[src/rtl/instr_loader_pkg.sv]
// -----------------------------------------------------------------------------
// instr_loader_pkg
// Shared definitions for the instruction loader and its neighbours:
//   - loader FSM state encoding
//   - HALT_WORD, the word the CPU stop logic recognises as end of program
//   - width and field offsets of the InstructionRAM EDIT_SERIAL bus
//   - helpers to build an edit_serial write beat and classify states
// -----------------------------------------------------------------------------
package instr_loader_pkg;

   typedef enum logic [2:0] {
      LEN_HI,  // waiting for word count bits 15:8
      LEN_LO,  // waiting for word count bits 7:0
      WORD,    // collecting the 4 bytes of one program word
      WRITE,   // one-cycle write of the packed word
      TERM,    // one-cycle write of the halt word
      DONE,    // program resident, CPU released
      ERR      // header asked for more words than the RAM holds
   } state_t;

   localparam logic [31:0] HALT_WORD = 32'hFFFF_FFFF;

   // edit_serial = {wr_en, addr[31:0], data[31:0]}
   localparam int EDIT_W        = 65;
   localparam int EDIT_WR_BIT   = 64;
   localparam int EDIT_ADDR_LSB = 32;
   localparam int EDIT_DATA_LSB = 0;

   function automatic logic [EDIT_W-1:0] pack_edit(input logic [31:0] addr,
                                                   input logic [31:0] data);
      logic [EDIT_W-1:0] beat;
      beat                         = '0;
      beat[EDIT_WR_BIT]            = 1'b1;
      beat[EDIT_ADDR_LSB +: 32]    = addr;
      beat[EDIT_DATA_LSB +: 32]    = data;
      return beat;
   endfunction

   // States in which the loader takes bytes from the source.
   function automatic logic is_accept_state(input state_t s);
      return (s == LEN_HI) || (s == LEN_LO) || (s == WORD);
   endfunction

endpackage

[src/rtl/instr_loader_byte_packer.sv]
// -----------------------------------------------------------------------------
// loader_byte_packer
// Packs accepted bytes big-endian into a 32-bit word (first byte lands in
// bits 31:24) and flags the 4th byte of each word.
// Ports:
//   clk        system clock
//   clear      synchronous clear of byte counter and shift register
//   byte_en    a payload byte is being accepted this cycle
//   byte_data  the byte being accepted
//   word       shift register; holds the complete word after the 4th byte
//   word_ready high in the cycle the 4th byte is accepted
//   byte_cnt   number of bytes of the current word already accepted (0..3)
// -----------------------------------------------------------------------------
module loader_byte_packer (
   input  logic        clk,
   input  logic        clear,
   input  logic        byte_en,
   input  logic [7:0]  byte_data,
   output logic [31:0] word,
   output logic        word_ready,
   output logic [1:0]  byte_cnt
);

   // NOTE: sequential state uses non-blocking assignments so every register
   // samples pre-edge values regardless of process ordering.
   always_ff @(posedge clk) begin
      if (clear) begin
         byte_cnt <= '0;
         word     <= '0;
      end else if (byte_en) begin
         byte_cnt <= byte_cnt + 2'd1;   // wraps to 0 after the 4th byte
         word     <= {word[23:0], byte_data};
      end
   end

   assign word_ready = byte_en && (byte_cnt == 2'd3);

endmodule

[src/rtl/instr_loader.sv]
// -----------------------------------------------------------------------------
// instr_loader
// Writer side of the instruction-fetch path. Receives a program as a byte
// stream (2-byte big-endian word count N, then N big-endian 32-bit words),
// writes the words to InstructionRAM addresses 0..N-1 over EDIT_SERIAL,
// then writes HALT_WORD at address N. The CPU is held in reset until the
// halt word is written.
// Ports:
//   CLK, RESET    clock; synchronous active-high reset
//   byte_valid    source presents byte_data
//   byte_data     program byte
//   byte_ready    registered; loader takes byte_data this cycle
//   reload        pulse; restarts loading from DONE or ERR
//   edit_serial   {wr_en, addr, data} to InstructionRAM
//   cpu_hold      CPU reset, high until the program is resident
//   done          program and halt word written
//   error         header word count exceeds RAM capacity
//   words_loaded  program words written so far (halt word excluded)
// -----------------------------------------------------------------------------
module instr_loader
   import instr_loader_pkg::*;
#(
   parameter int DEPTH = 512,
   parameter int CNT_W = 16
) (
   input  logic              CLK,
   input  logic              RESET,
   input  logic              byte_valid,
   input  logic [7:0]        byte_data,
   output logic              byte_ready,
   input  logic              reload,
   output logic [EDIT_W-1:0] edit_serial,
   output logic              cpu_hold,
   output logic              done,
   output logic              error,
   output logic [CNT_W-1:0]  words_loaded
);

   // Largest N that still leaves room for the halt word at address N.
   localparam logic [CNT_W-1:0] MAX_N = CNT_W'(DEPTH - 1);

   state_t           state, state_next;
   logic [7:0]       n_hi;
   logic [CNT_W-1:0] n_q;
   logic [CNT_W-1:0] header;
   logic [CNT_W-1:0] wl_inc;
   logic             xfer;
   logic             reload_take;
   logic             packer_clear;
   logic [31:0]      packed_word;
   logic             word_ready;
   logic [1:0]       byte_cnt;

   assign xfer   = byte_valid && byte_ready;
   assign header = CNT_W'({n_hi, byte_data});
   assign wl_inc = words_loaded + CNT_W'(1);

   // Clearing on reload as well as reset means a restarted stream never
   // inherits a partial word from the previous one.
   assign packer_clear = RESET || reload_take;

   loader_byte_packer u_packer (
      .clk        (CLK),
      .clear      (packer_clear),
      .byte_en    (xfer && (state == WORD)),
      .byte_data  (byte_data),
      .word       (packed_word),
      .word_ready (word_ready),
      .byte_cnt   (byte_cnt)
   );

   always_ff @(posedge CLK) begin
      if (RESET) begin
         state        <= LEN_HI;
         byte_ready   <= 1'b0;
         n_hi         <= '0;
         n_q          <= '0;
         words_loaded <= '0;
      end else begin
         state <= state_next;
         // Registered ready follows the state being entered, so it drops in
         // WRITE/TERM/DONE/ERR without a combinational path to the source.
         byte_ready <= is_accept_state(state_next);
         if (xfer && (state == LEN_HI)) n_hi <= byte_data;
         if (xfer && (state == LEN_LO)) n_q  <= header;
         if (state == WRITE)            words_loaded <= wl_inc;
         if (reload_take) begin
            n_hi         <= '0;
            n_q          <= '0;
            words_loaded <= '0;
         end
      end
   end

   // NOTE: every output of this block is given a default first so that no
   // path through the case statement can infer a latch.
   always_comb begin
      state_next  = state;
      reload_take = 1'b0;
      edit_serial = '0;
      cpu_hold    = 1'b1;
      done        = 1'b0;
      error       = 1'b0;

      case (state)
         LEN_HI: if (xfer) state_next = LEN_LO;
         LEN_LO: begin
            if (xfer) begin
               if (header > MAX_N)       state_next = ERR;
               else if (header == '0)    state_next = TERM;
               else                      state_next = WORD;
            end
         end
         WORD:   if (word_ready) state_next = WRITE;
         WRITE: begin
            // Address is the pre-increment count: word k lands at address k.
            edit_serial = pack_edit(32'(words_loaded), packed_word);
            state_next  = (wl_inc == n_q) ? TERM : WORD;
         end
         TERM: begin
            edit_serial = pack_edit(32'(n_q), HALT_WORD);
            state_next  = DONE;
         end
         DONE: begin
            done     = 1'b1;
            cpu_hold = 1'b0;
            if (reload) begin
               reload_take = 1'b1;
               state_next  = LEN_HI;
            end
         end
         ERR: begin
            error = 1'b1;
            if (reload) begin
               reload_take = 1'b1;
               state_next  = LEN_HI;
            end
         end
         default: state_next = LEN_HI;
      endcase
   end

   logic unused_ok;
   assign unused_ok = ^byte_cnt;

endmodule

[config.mk]
export PLATFORM = asap7
export DESIGN_NAME = instr_loader
export DESIGN_NICKNAME = d
export VERILOG_FILES = /design/src/rtl/instr_loader_pkg.sv /design/src/rtl/instr_loader_byte_packer.sv /design/src/rtl/instr_loader.sv
export SDC_FILE = /design/constraint.sdc
export NUM_CORES = 1
export LEC_CHECK = 0
export BUFFER_PORTS_ARGS = -buffer_cell BUFx2_ASAP7_75t_R
export CORE_UTILIZATION = 51
export CORNER = TC
export CTS_CLUSTER_DIAMETER = 25
export DETAILED_ROUTE_END_ITERATION = 7
export PLACE_DENSITY = 0.9
export SYNTH_ARGS = -nofsm -noshare
export SYNTH_HDL_FRONTEND = slang
export SYNTH_SLANG_ARGS = --single-unit
[constraint.sdc]
# times in ps, capacitances in fF
create_clock -name CLK -period 330 [get_ports CLK]
set_clock_uncertainty 10 [all_clocks]
set_input_delay 99 -clock CLK [delete_from_list [all_inputs] [get_ports CLK]]
set_output_delay 99 -clock CLK [all_outputs]
set_load 1 [all_outputs]
==> results_dict.tcl, run 1 <==
set metrics [dict create \
    grt_pass1_wl_mm 2.15 \
    hold_path.class "input port to flip-flop" \
    wl_mm 1.39 \
    synth_xor_xnor_area_share 0.0569 \
    critical_path.startpoint_type "flip-flop" \
    syn_inst 511 \
    r2r-end "state[2]" \
    slew_viol_final 0 \
    initial_core_util 0.521 \
    io_pins 97 \
    fin_tns_setup_ps -2136 \
    p_per_area_nw_per_um2 7620 \
    yosys_warnings 1 \
    critPathRequiredTime_ps 221 \
    grt-ovfl-total 0 \
    synth_seq_area_share 0.351 \
    port_buffers 80 \
    area_growth_pct 22.0 \
    max_slew_margin 0.750 \
    setup_slack_ps -51.4 \
    endpoint_kind "primary output" \
    core_area_um2 124 \
    cts.clk_slew.worst_paths_ps 28 \
    drc 0 \
    reg2reg_depth 8 \
    dr_total_vias 4979 \
    place_area_um2 73.1 \
    wl_per_cell_um 1.97 \
    num_rows 41 \
    synth.most_common_cell "DFFHQNx1" \
    clockRootBuffer "BUFx4" \
    r2r-start "words_loaded[0]" \
    ys.flop_type "DFFHQNx1" \
    vias_per_cell 7.05 \
    cts_sinks 78 \
    synth_top_cells_by_count "78 x DFFHQNx1, 68 x NAND2x1, 60 x OA211x2" \
    final.fill_count 554 \
    final_nets 631 \
    drt-initial-drc-count 92 \
    dieWidth_um 13.3 \
    fmax_mhz 2620 \
    ys_ff_latch 78 \
    syn-mean-instance-area_um2 0.127 \
    min_path_cells 2 \
    cts_max_level 3 \
    dr.pass1.iters 4 \
    cp_max_fo 7 \
    netlist.area_leader.share 0.351 \
    clk_latency_ps 65 \
    synth-async-reset-ratio 0 \
    cts_tree "built" \
    gp_congestion 0.569 \
    setup_violations 53 \
    synth-simple-area-share 0.223 \
    synthAdderAreaFrac 0.00428 \
    dieArea_um2 176 \
    synthesis.area_um2 64.8 \
    rsz0062_at_grt "yes" \
    period_needed_ps 381 \
    leakage_nw 91.4 \
    synth_comb_area_leader "compound AO/OA/AOI/OAI gates" \
    yosysUniqueCellTypes 39 \
    finalHoldViolCount 0 \
    holdWs_ps 40.1 \
    drive_above_1_share 0.455 \
    violations "setup timing" \
    status "finished, violations left" \
    track_usage 0.0919 \
    grt_pass1_vias 4618 \
    ys_top_cells_by_area "DFFHQNx1 35%, OA211x2 11%, NAND2x1 9.2%" \
    vdd.ir_drop.worst_uv 5270 \
    clk_path_buf_depth 2 \
    crit_type "flip-flop to primary output" \
    cp.arrival_ps 272 \
    die_y_um 13.3 \
    stdcell_area_um2 79.1 \
    fin_util 0.636 \
    diodes 0 \
    grt_max_degree 60 \
    min_period_over_period 1.16 \
    final_antenna_net_count 0 \
    max-cap-violations 0 \
    dp_hpwl_um 1000 \
    numCtsBuffers 9 \
    ctsHoldBuffers 0 \
    rrSetupSlack_ps -4 \
    min_to "state[0]" \
    hold_start "RESET" \
    yosys.area.top_type "DFFHQNx1" \
    synth_compound_area_frac 0.250 \
    tightest_slew_ps 80.0 \
]
logic make-up (layout without fill, tap and decap cells):
group	after synthesis	count (layout)
and+or+nand+nor	157	157
DFF	78	78
AOI/OAI and AO/OA	136	136
xor gates and xnor gates	23	23
adders and majority gates	2	2
buffers and inverters	114	212
other	1	16
worst max path at each step:
stage	start	endpoint	slack, ps	cells after the start
final	state[2]	edit_serial[45]	-51	6
after global routing	state[2]	edit_serial[45]	-57	6
after CTS	state[2]	edit_serial[45]	-44	6
after detailed placement	words_loaded[3]	state[2]	-4	8
after global placement	words_loaded[3]	state[2]	4	8
after floorplan	words_loaded[1]	state[2]	-13	8
cell type report:
class,instances,area (µm²),share of cell area
multi-input cells,318,35.2,0.445
clock buffers,11,1.56,0.0197
inverters,51,2.33,0.0295
tie cells,16,0.700,0.00885
flip-flops and latches,78,22.7,0.288
well taps,82,2.39,0.0302
repair buffers,145,13.5,0.171
clock inverters,5,0.569,0.00719
power breakdown:
group	internal, mW	switching (mW)	total (mW)
sequential	0.292	0.00943	0.302
combinational	0.0423	0.0428	0.0851
clock	0.102	0.113	0.215
registers in the layout (all words and copies together) (netlist names):
register           count
byte_ready             1
n_hi                   8
n_q                   16
state                  3
u_packer.byte_cnt      2
u_packer.word         32
words_loaded          16
metal layers:
metal / up-vias / track usage / wire, µm
M7: - / 0 / 0
M6: 0 / 0 / 0
M5: 0 / 0.0256 / 43
M4: 71 / 0.0252 / 135
M3: 358 / 0.199 / 727
M2: 2619 / 0.195 / 482
M1: 1931 / - / -
repair_timing:
action,4_1_cts,5_1_grt
resized for setup,44,13
pin swaps,8,6
endpoints found under the setup margin,55,56
setup buffers,13,10
gates cloned,0,4
stage by stage:
| stage | std cells | setup slack (ps) | power (mW) |
|---|---|---|---|
| final | 706 | -51.4 | 0.602 |
| after global routing | 706 | -56.8 | 0.615 |
| after floorplan | 526 | -12.8 | 0.377 |
| after detailed placement | 668 | -3.83 | 0.392 |
| after CTS | 696 | -43.5 | 0.600 |
| after global placement | 668 | 4.48 | 0.391 |
cells in the final DEF (no fill, tap or decap), types with 2 or more instances in the layout:
cell type	n
OR2x2	8
AND3x1	17
INVx2	2
NAND2x1	68
NOR2x1	4
XNOR2x2	18
BUFx4	11
OA21x2	3
INVx1	47
AND2x2	9
DFFHQNx1	78
OA211x2	60
TIELOx1	16
BUFx10	2
OR4x1	5
OR2x6	2
XOR2x2	5
OR3x1	22
BUFx6f	11
AND4x1	7
INVx6	4
BUFx12f	5
OAI22x1	16
OR4x2	5
BUFx3	71
OR5x1	2
OAI21x1	39
BUFx2	55
AO21x1	8
AOI21x1	6
worst max-delay path, cell delays in order, from the launching register on:
cell      delay [ps]
DFFHQNx1          65
INVx2             12
OR3x2             40
BUFx6f            27
BUFx6f            22
OAI22x1           15
BUFx3             24
Power figures use the tool's default switching activity.
==> run 2, diff against run 1 <==
--- a/config.mk
+++ b/config.mk
@@ -6,11 +6,12 @@
 export NUM_CORES = 1
 export LEC_CHECK = 0
 export BUFFER_PORTS_ARGS = -buffer_cell BUFx2_ASAP7_75t_R
-export CORE_UTILIZATION = 51
+export CORE_UTILIZATION = 52
 export CORNER = TC
 export CTS_CLUSTER_DIAMETER = 25
 export DETAILED_ROUTE_END_ITERATION = 7
-export PLACE_DENSITY = 0.9
+export PLACE_DENSITY = 0.89
+export SKIP_CTS_REPAIR_TIMING = 1
 export SYNTH_ARGS = -nofsm -noshare
 export SYNTH_HDL_FRONTEND = slang
 export SYNTH_SLANG_ARGS = --single-unit
==> constraint.sdc (replaced) <==
# times in ps, capacitances in fF
create_clock -name CLK -period 480 [get_ports CLK]
set_clock_uncertainty 10 [all_clocks]
set_input_delay 144 -clock CLK [delete_from_list [all_inputs] [get_ports CLK]]
set_output_delay 144 -clock CLK [all_outputs]
set_load 1 [all_outputs]
==> results_dict.tcl, run 2 (same netlist as run 1, synthesis figures left out) <==
set metrics [dict create \
    wl_mm 1.24 \
    die_y_um 13.2 \
    grt-ovfl-total 0 \
    dieWidth_um 13.2 \
    dr_total_vias 4641 \
    finalHoldViolCount 0 \
    critical_path.startpoint_type "flip-flop" \
    wl_per_cell_um 1.90 \
    status "finished, final reports clean" \
    io_pins 97 \
    area_growth_pct 9.95 \
    vias_per_cell 7.13 \
    clk_latency_ps 63 \
    final.fill_count 587 \
    crit_type "flip-flop to primary output" \
    crit_start "state[2]" \
    dieArea_um2 173 \
    final_antenna_net_count 0 \
    p_per_area_nw_per_um2 5200 \
    num_rows 41 \
    track_usage 0.0873 \
    grt_pass1_vias 4251 \
    final_nets 578 \
    reg_top3 "u_packer.word (32), n_q (16), words_loaded (16)" \
    crit_end "edit_serial[43]" \
    drc 0 \
    max_slew_margin 0.484 \
    cts.clk_slew.worst_paths_ps 23 \
    cp_max_fo 38 \
    setup_violations 0 \
    r2r-end "state[2]" \
    dr.pass1.iters 6 \
    core_area_um2 123 \
    gp_congestion 0.557 \
    drive_above_1_share 0.394 \
    cts_sinks 78 \
    top_register "u_packer.word" \
    grt_max_degree 75 \
    path_cells "INVx1, OR3x1, BUFx6f, OAI22x1, BUFx2" \
    cts_max_level 3 \
    vdd.ir_drop.worst_uv 2480 \
    dp_hpwl_um 911 \
    min_period_over_period 0.979 \
    initial_core_util 0.526 \
    cp.arrival_ps 316 \
    port_buffers 80 \
    layout.cells.most_common_list "83 x BUFx2, 76 x DFFHQNx1, 68 x NAND2x1" \
    hold_path.class "flip-flop to flip-flop" \
    period_needed_ps 470 \
    final_common_cell "BUFx2" \
    max-cap-violations 0 \
    numCtsBuffers 9 \
    grt_pass1_wl_mm 2.02 \
    stdcell_area_um2 71.2 \
    leakage_nw 72.2 \
    place_area_um2 69.4 \
    critPathSlowestCell "DFFHQNx2" \
    largest_reg_flops 32 \
    fmax_mhz 2130 \
    max_stage_delay_ps 75 \
    power.total_uw 370 \
    rrSetupSlack_ps 79 \
    r2r-start "words_loaded[1]" \
    endpoint_kind "primary output" \
    critPathRequiredTime_ps 326 \
    drt-initial-drc-count 182 \
    clockRootBuffer "BUFx4" \
    tightest_slew_ps 165 \
    rsz0062_at_grt "no" \
    clk_path_buf_depth 2 \
    cts_tree "built" \
    reg2reg_depth 7 \
    slew_viol_final 0 \
    diodes 0 \
]
run 2: cell types whose count changed in the layout (fill, tap and decap cells not counted), sizes merged:
cell | previous run | this run
BUF | 156 | 105
INV | 56 | 52
run 2: stage by stage:
step / instances / hold slack [ps] / utilization / setup WS [ps] / TNS, ps
after floorplan: 526 / 53.1 / - / 61.8 / 0
after global placement: 634 / 54.5 / 0.564 / 73.3 / 0
after detailed placement: 634 / 56.1 / 0.564 / 69.5 / 0
after CTS: 648 / 56.3 / 0.575 / -1.79 / -15.2
after global routing: 651 / 59.9 / 0.578 / 0.421 / 0
final: 651 / 55.8 / 0.578 / 10.0 / 0
run 2: how the worst min path moves through the flow:
| stage | from | to | slack [ps] | depth (start not counted) |
|---|---|---|---|---|
| after global routing | u_packer.byte_cnt[1] | u_packer.byte_cnt[1] | 60 | 2 |
| after floorplan | u_packer.byte_cnt[1] | u_packer.byte_cnt[1] | 53 | 2 |
| after global placement | u_packer.byte_cnt[1] | u_packer.byte_cnt[1] | 54 | 2 |
| final | u_packer.byte_cnt[1] | u_packer.byte_cnt[1] | 56 | 2 |
| after detailed placement | u_packer.byte_cnt[1] | u_packer.byte_cnt[1] | 56 | 2 |
| after CTS | u_packer.byte_cnt[1] | u_packer.byte_cnt[1] | 56 | 2 |
run 2: power breakdown:
part	internal, mW	switching, mW	total (mW)	leakage, nW
clock network	0.0494	0.0616	0.111	1.66
registers	0.201	0.00711	0.208	17.3
logic	0.0248	0.0262	0.0510	53.3
total	0.275	0.0949	0.370	72.2
run 2: critical path: cells and delay by family (launching register included):
family / cells / cell delay [ps]
buf+inv: 3 / 92
flops: 1 / 75
simple gates: 1 / 45
compound gates: 1 / 25
run 2: area by class of cell:
type | instances | area (µm²) | share of cell area
clock inverter | 1 | 0.0729 | 0.00102
multi-input combinational | 318 | 34.6 | 0.486
tie | 16 | 0.700 | 0.00982
sequential | 78 | 22.8 | 0.320
clock buffer | 13 | 1.34 | 0.0188
tap | 82 | 2.39 | 0.0336
timing repair buffer | 92 | 7.09 | 0.0995
inverter | 51 | 2.25 | 0.0315
run 2: routing by layer:
metal  part of all wire  up-vias  GRT usage  wire, µm
M2                 0.35     2409      0.192       435
M1                    -     1824          -         -
M4                 0.10       75     0.0288       128
M6                    0        0          0         0
M3                 0.50      333      0.175       626
M7                    0        -          0         0
M5                0.040        0     0.0306        50
==> run 3, diff against run 2 <==
--- a/config.mk
+++ b/config.mk
@@ -11,6 +11,7 @@
 export CTS_CLUSTER_DIAMETER = 25
 export DETAILED_ROUTE_END_ITERATION = 7
 export PLACE_DENSITY = 0.89
+export RECOVER_POWER = 100
 export SKIP_CTS_REPAIR_TIMING = 1
 export SYNTH_ARGS = -nofsm -noshare
 export SYNTH_HDL_FRONTEND = slang
==> results_dict.tcl, run 3 (same netlist as run 1, synthesis figures left out) <==
set metrics [dict create \
    status "finished, final reports clean" \
    dr_total_vias 4642 \
    dr.pass1.iters 4 \
    p_sw_uw 95.1 \
    wl_mm 1.24 \
    cts_tree "built" \
    clk_latency_ps 63 \
    core_area_um2 123 \
    stdcell_area_um2 71.1 \
    largest_reg_flops 32 \
    wl_m3_um 630 \
    vdd.ir_drop.worst_uv 2480 \
    dp_hpwl_um 911 \
    crit_type "flip-flop to primary output" \
    port_buffers 80 \
    initial_core_util 0.526 \
    p_clk_frac 0.300 \
    fin_util 0.578 \
    drc 0 \
    vias_per_cell 7.13 \
    p_int_uw 275 \
    max-cap-violations 0 \
    final_antenna_net_count 0 \
    min_period_over_period 0.982 \
    register_area_um2 22.8 \
    critPathRequiredTime_ps 326 \
    slew_viol_final 0 \
    area_growth_pct 9.79 \
    top_register "u_packer.word" \
    period_needed_ps 472 \
    fmax_mhz 2120 \
    tightest_slew_ps 226 \
    layout.cells.most_common_list "87 x BUFx2, 76 x DFFHQNx1, 68 x NAND2x1" \
    grt-ovfl-total 0 \
    critical_path.startpoint_type "flip-flop" \
    diodes 0 \
    pwr-share-seq 0.562 \
    finalHoldViolCount 0 \
    switching_share 0.257 \
    grt_pass1_wl_mm 2.02 \
    stdcell_count 651 \
    cts_sinks 78 \
    multi_input_area_um2 34.6 \
    dieArea_um2 173 \
    drive_above_1_share 0.388 \
    num_rows 41 \
    final.fill_count 593 \
    dieWidth_um 13.2 \
    track_usage 0.0873 \
    drt-initial-drc-count 172 \
    reg_top3 "u_packer.word (32), n_q (16), words_loaded (16)" \
    rsz0062_at_grt "no" \
    wirelength_m2_um 446 \
    dr_wl_m4_um 115 \
    hold_path.class "flip-flop to flip-flop" \
    io_pins 97 \
    max_slew_margin 0.294 \
    final_common_cell "BUFx2" \
    p_per_area_nw_per_um2 5210 \
    cp_max_fo 38 \
    gp_congestion 0.557 \
    clk_path_buf_depth 2 \
    cts.clk_slew.worst_paths_ps 23 \
    cts_max_level 3 \
    numCtsBuffers 9 \
    leakage_nw 71.8 \
    wl_per_cell_um 1.91 \
    clockRootBuffer "BUFx4" \
    power_frac_comb 0.138 \
    die_y_um 13.2 \
    final_nets 578 \
    grt_pass1_vias 4251 \
    grt_max_degree 75 \
    placed_cells 634 \
    setup_violations 0 \
    cp.arrival_ps 318 \
    place_area_um2 69.4 \
    endpoint_kind "primary output" \
]
run 3: cell count changes in the layout (fill, tap and decap cells not counted):
cell / previous run / this run
BUFx2: 83 / 87
BUFx3: 9 / 5
INVx1: 50 / 51
INVx2: 1 / 0
OR4x1: 5 / 7
OR4x2: 5 / 3
run 3: worst paths after layout:
check / from / endpoint / slack [ps] / cells past startpoint
worst max-delay path: state[2] / edit_serial[40] / 8 / 5
worst min-delay path: u_packer.byte_cnt[1] / u_packer.byte_cnt[1] / 56 / 2
worst max register to register: words_loaded[1] / state[2] / 63 / 7
worst min register to register: u_packer.byte_cnt[1] / u_packer.byte_cnt[1] / 56 / 2
run 3: critical path, cell delays in order, from the launching register on:
cell and delay [ps]:
DFFHQNx2 75, INVx1 30, OR3x1 46, BUFx6f 39
OAI22x1 24, BUFx2 25
run 3: area by class of cell:
| cell class | instances | area share |
|---|---|---|
| sequential | 78 | 0.320 |
| multi-input combinational | 318 | 0.486 |
| timing repair buffer | 92 | 0.0988 |
| clock inverter | 1 | 0.00102 |
| tie | 16 | 0.00984 |
| inverter | 51 | 0.0314 |
| clock buffer | 13 | 0.0189 |
| tap | 82 | 0.0336 |
run 3: power groups by stage:
stage	Combinational, mW	Clock, mW	Sequential (mW)
2_1_floorplan	0.0435	0	0.215
4_1_cts	0.0487	0.112	0.209
6_report	0.0510	0.111	0.208
5_1_grt	0.0534	0.118	0.209
3_5_place_dp	0.0485	0	0.217
3_3_place_gp	0.0477	0	0.217
run 3: metal layers:
metal / global-route usage / vias to the layer above / share of wire
M7: 0 / - / 0
M6: 0 / 0 / 0
M5: 0.0306 / 0 / 0.039
M4: 0.0288 / 76 / 0.093
M3: 0.175 / 305 / 0.51
M2: 0.192 / 2437 / 0.36
M1: - / 1824 / -
run 3: stage by stage:
| stage | setup slack (ps) | power [mW] | setup TNS (ps) | hold WS, ps |
|---|---|---|---|---|
| floorplan | 61.8 | 0.258 | 0 | 53.1 |
| global placement | 73.3 | 0.265 | 0 | 54.5 |
| detailed placement | 69.5 | 0.265 | 0 | 56.1 |
| CTS | -1.79 | 0.369 | -15.2 | 56.3 |
| global route | 0.418 | 0.380 | 0 | 59.9 |
| finish | 8.46 | 0.370 | 0 | 56.0 |
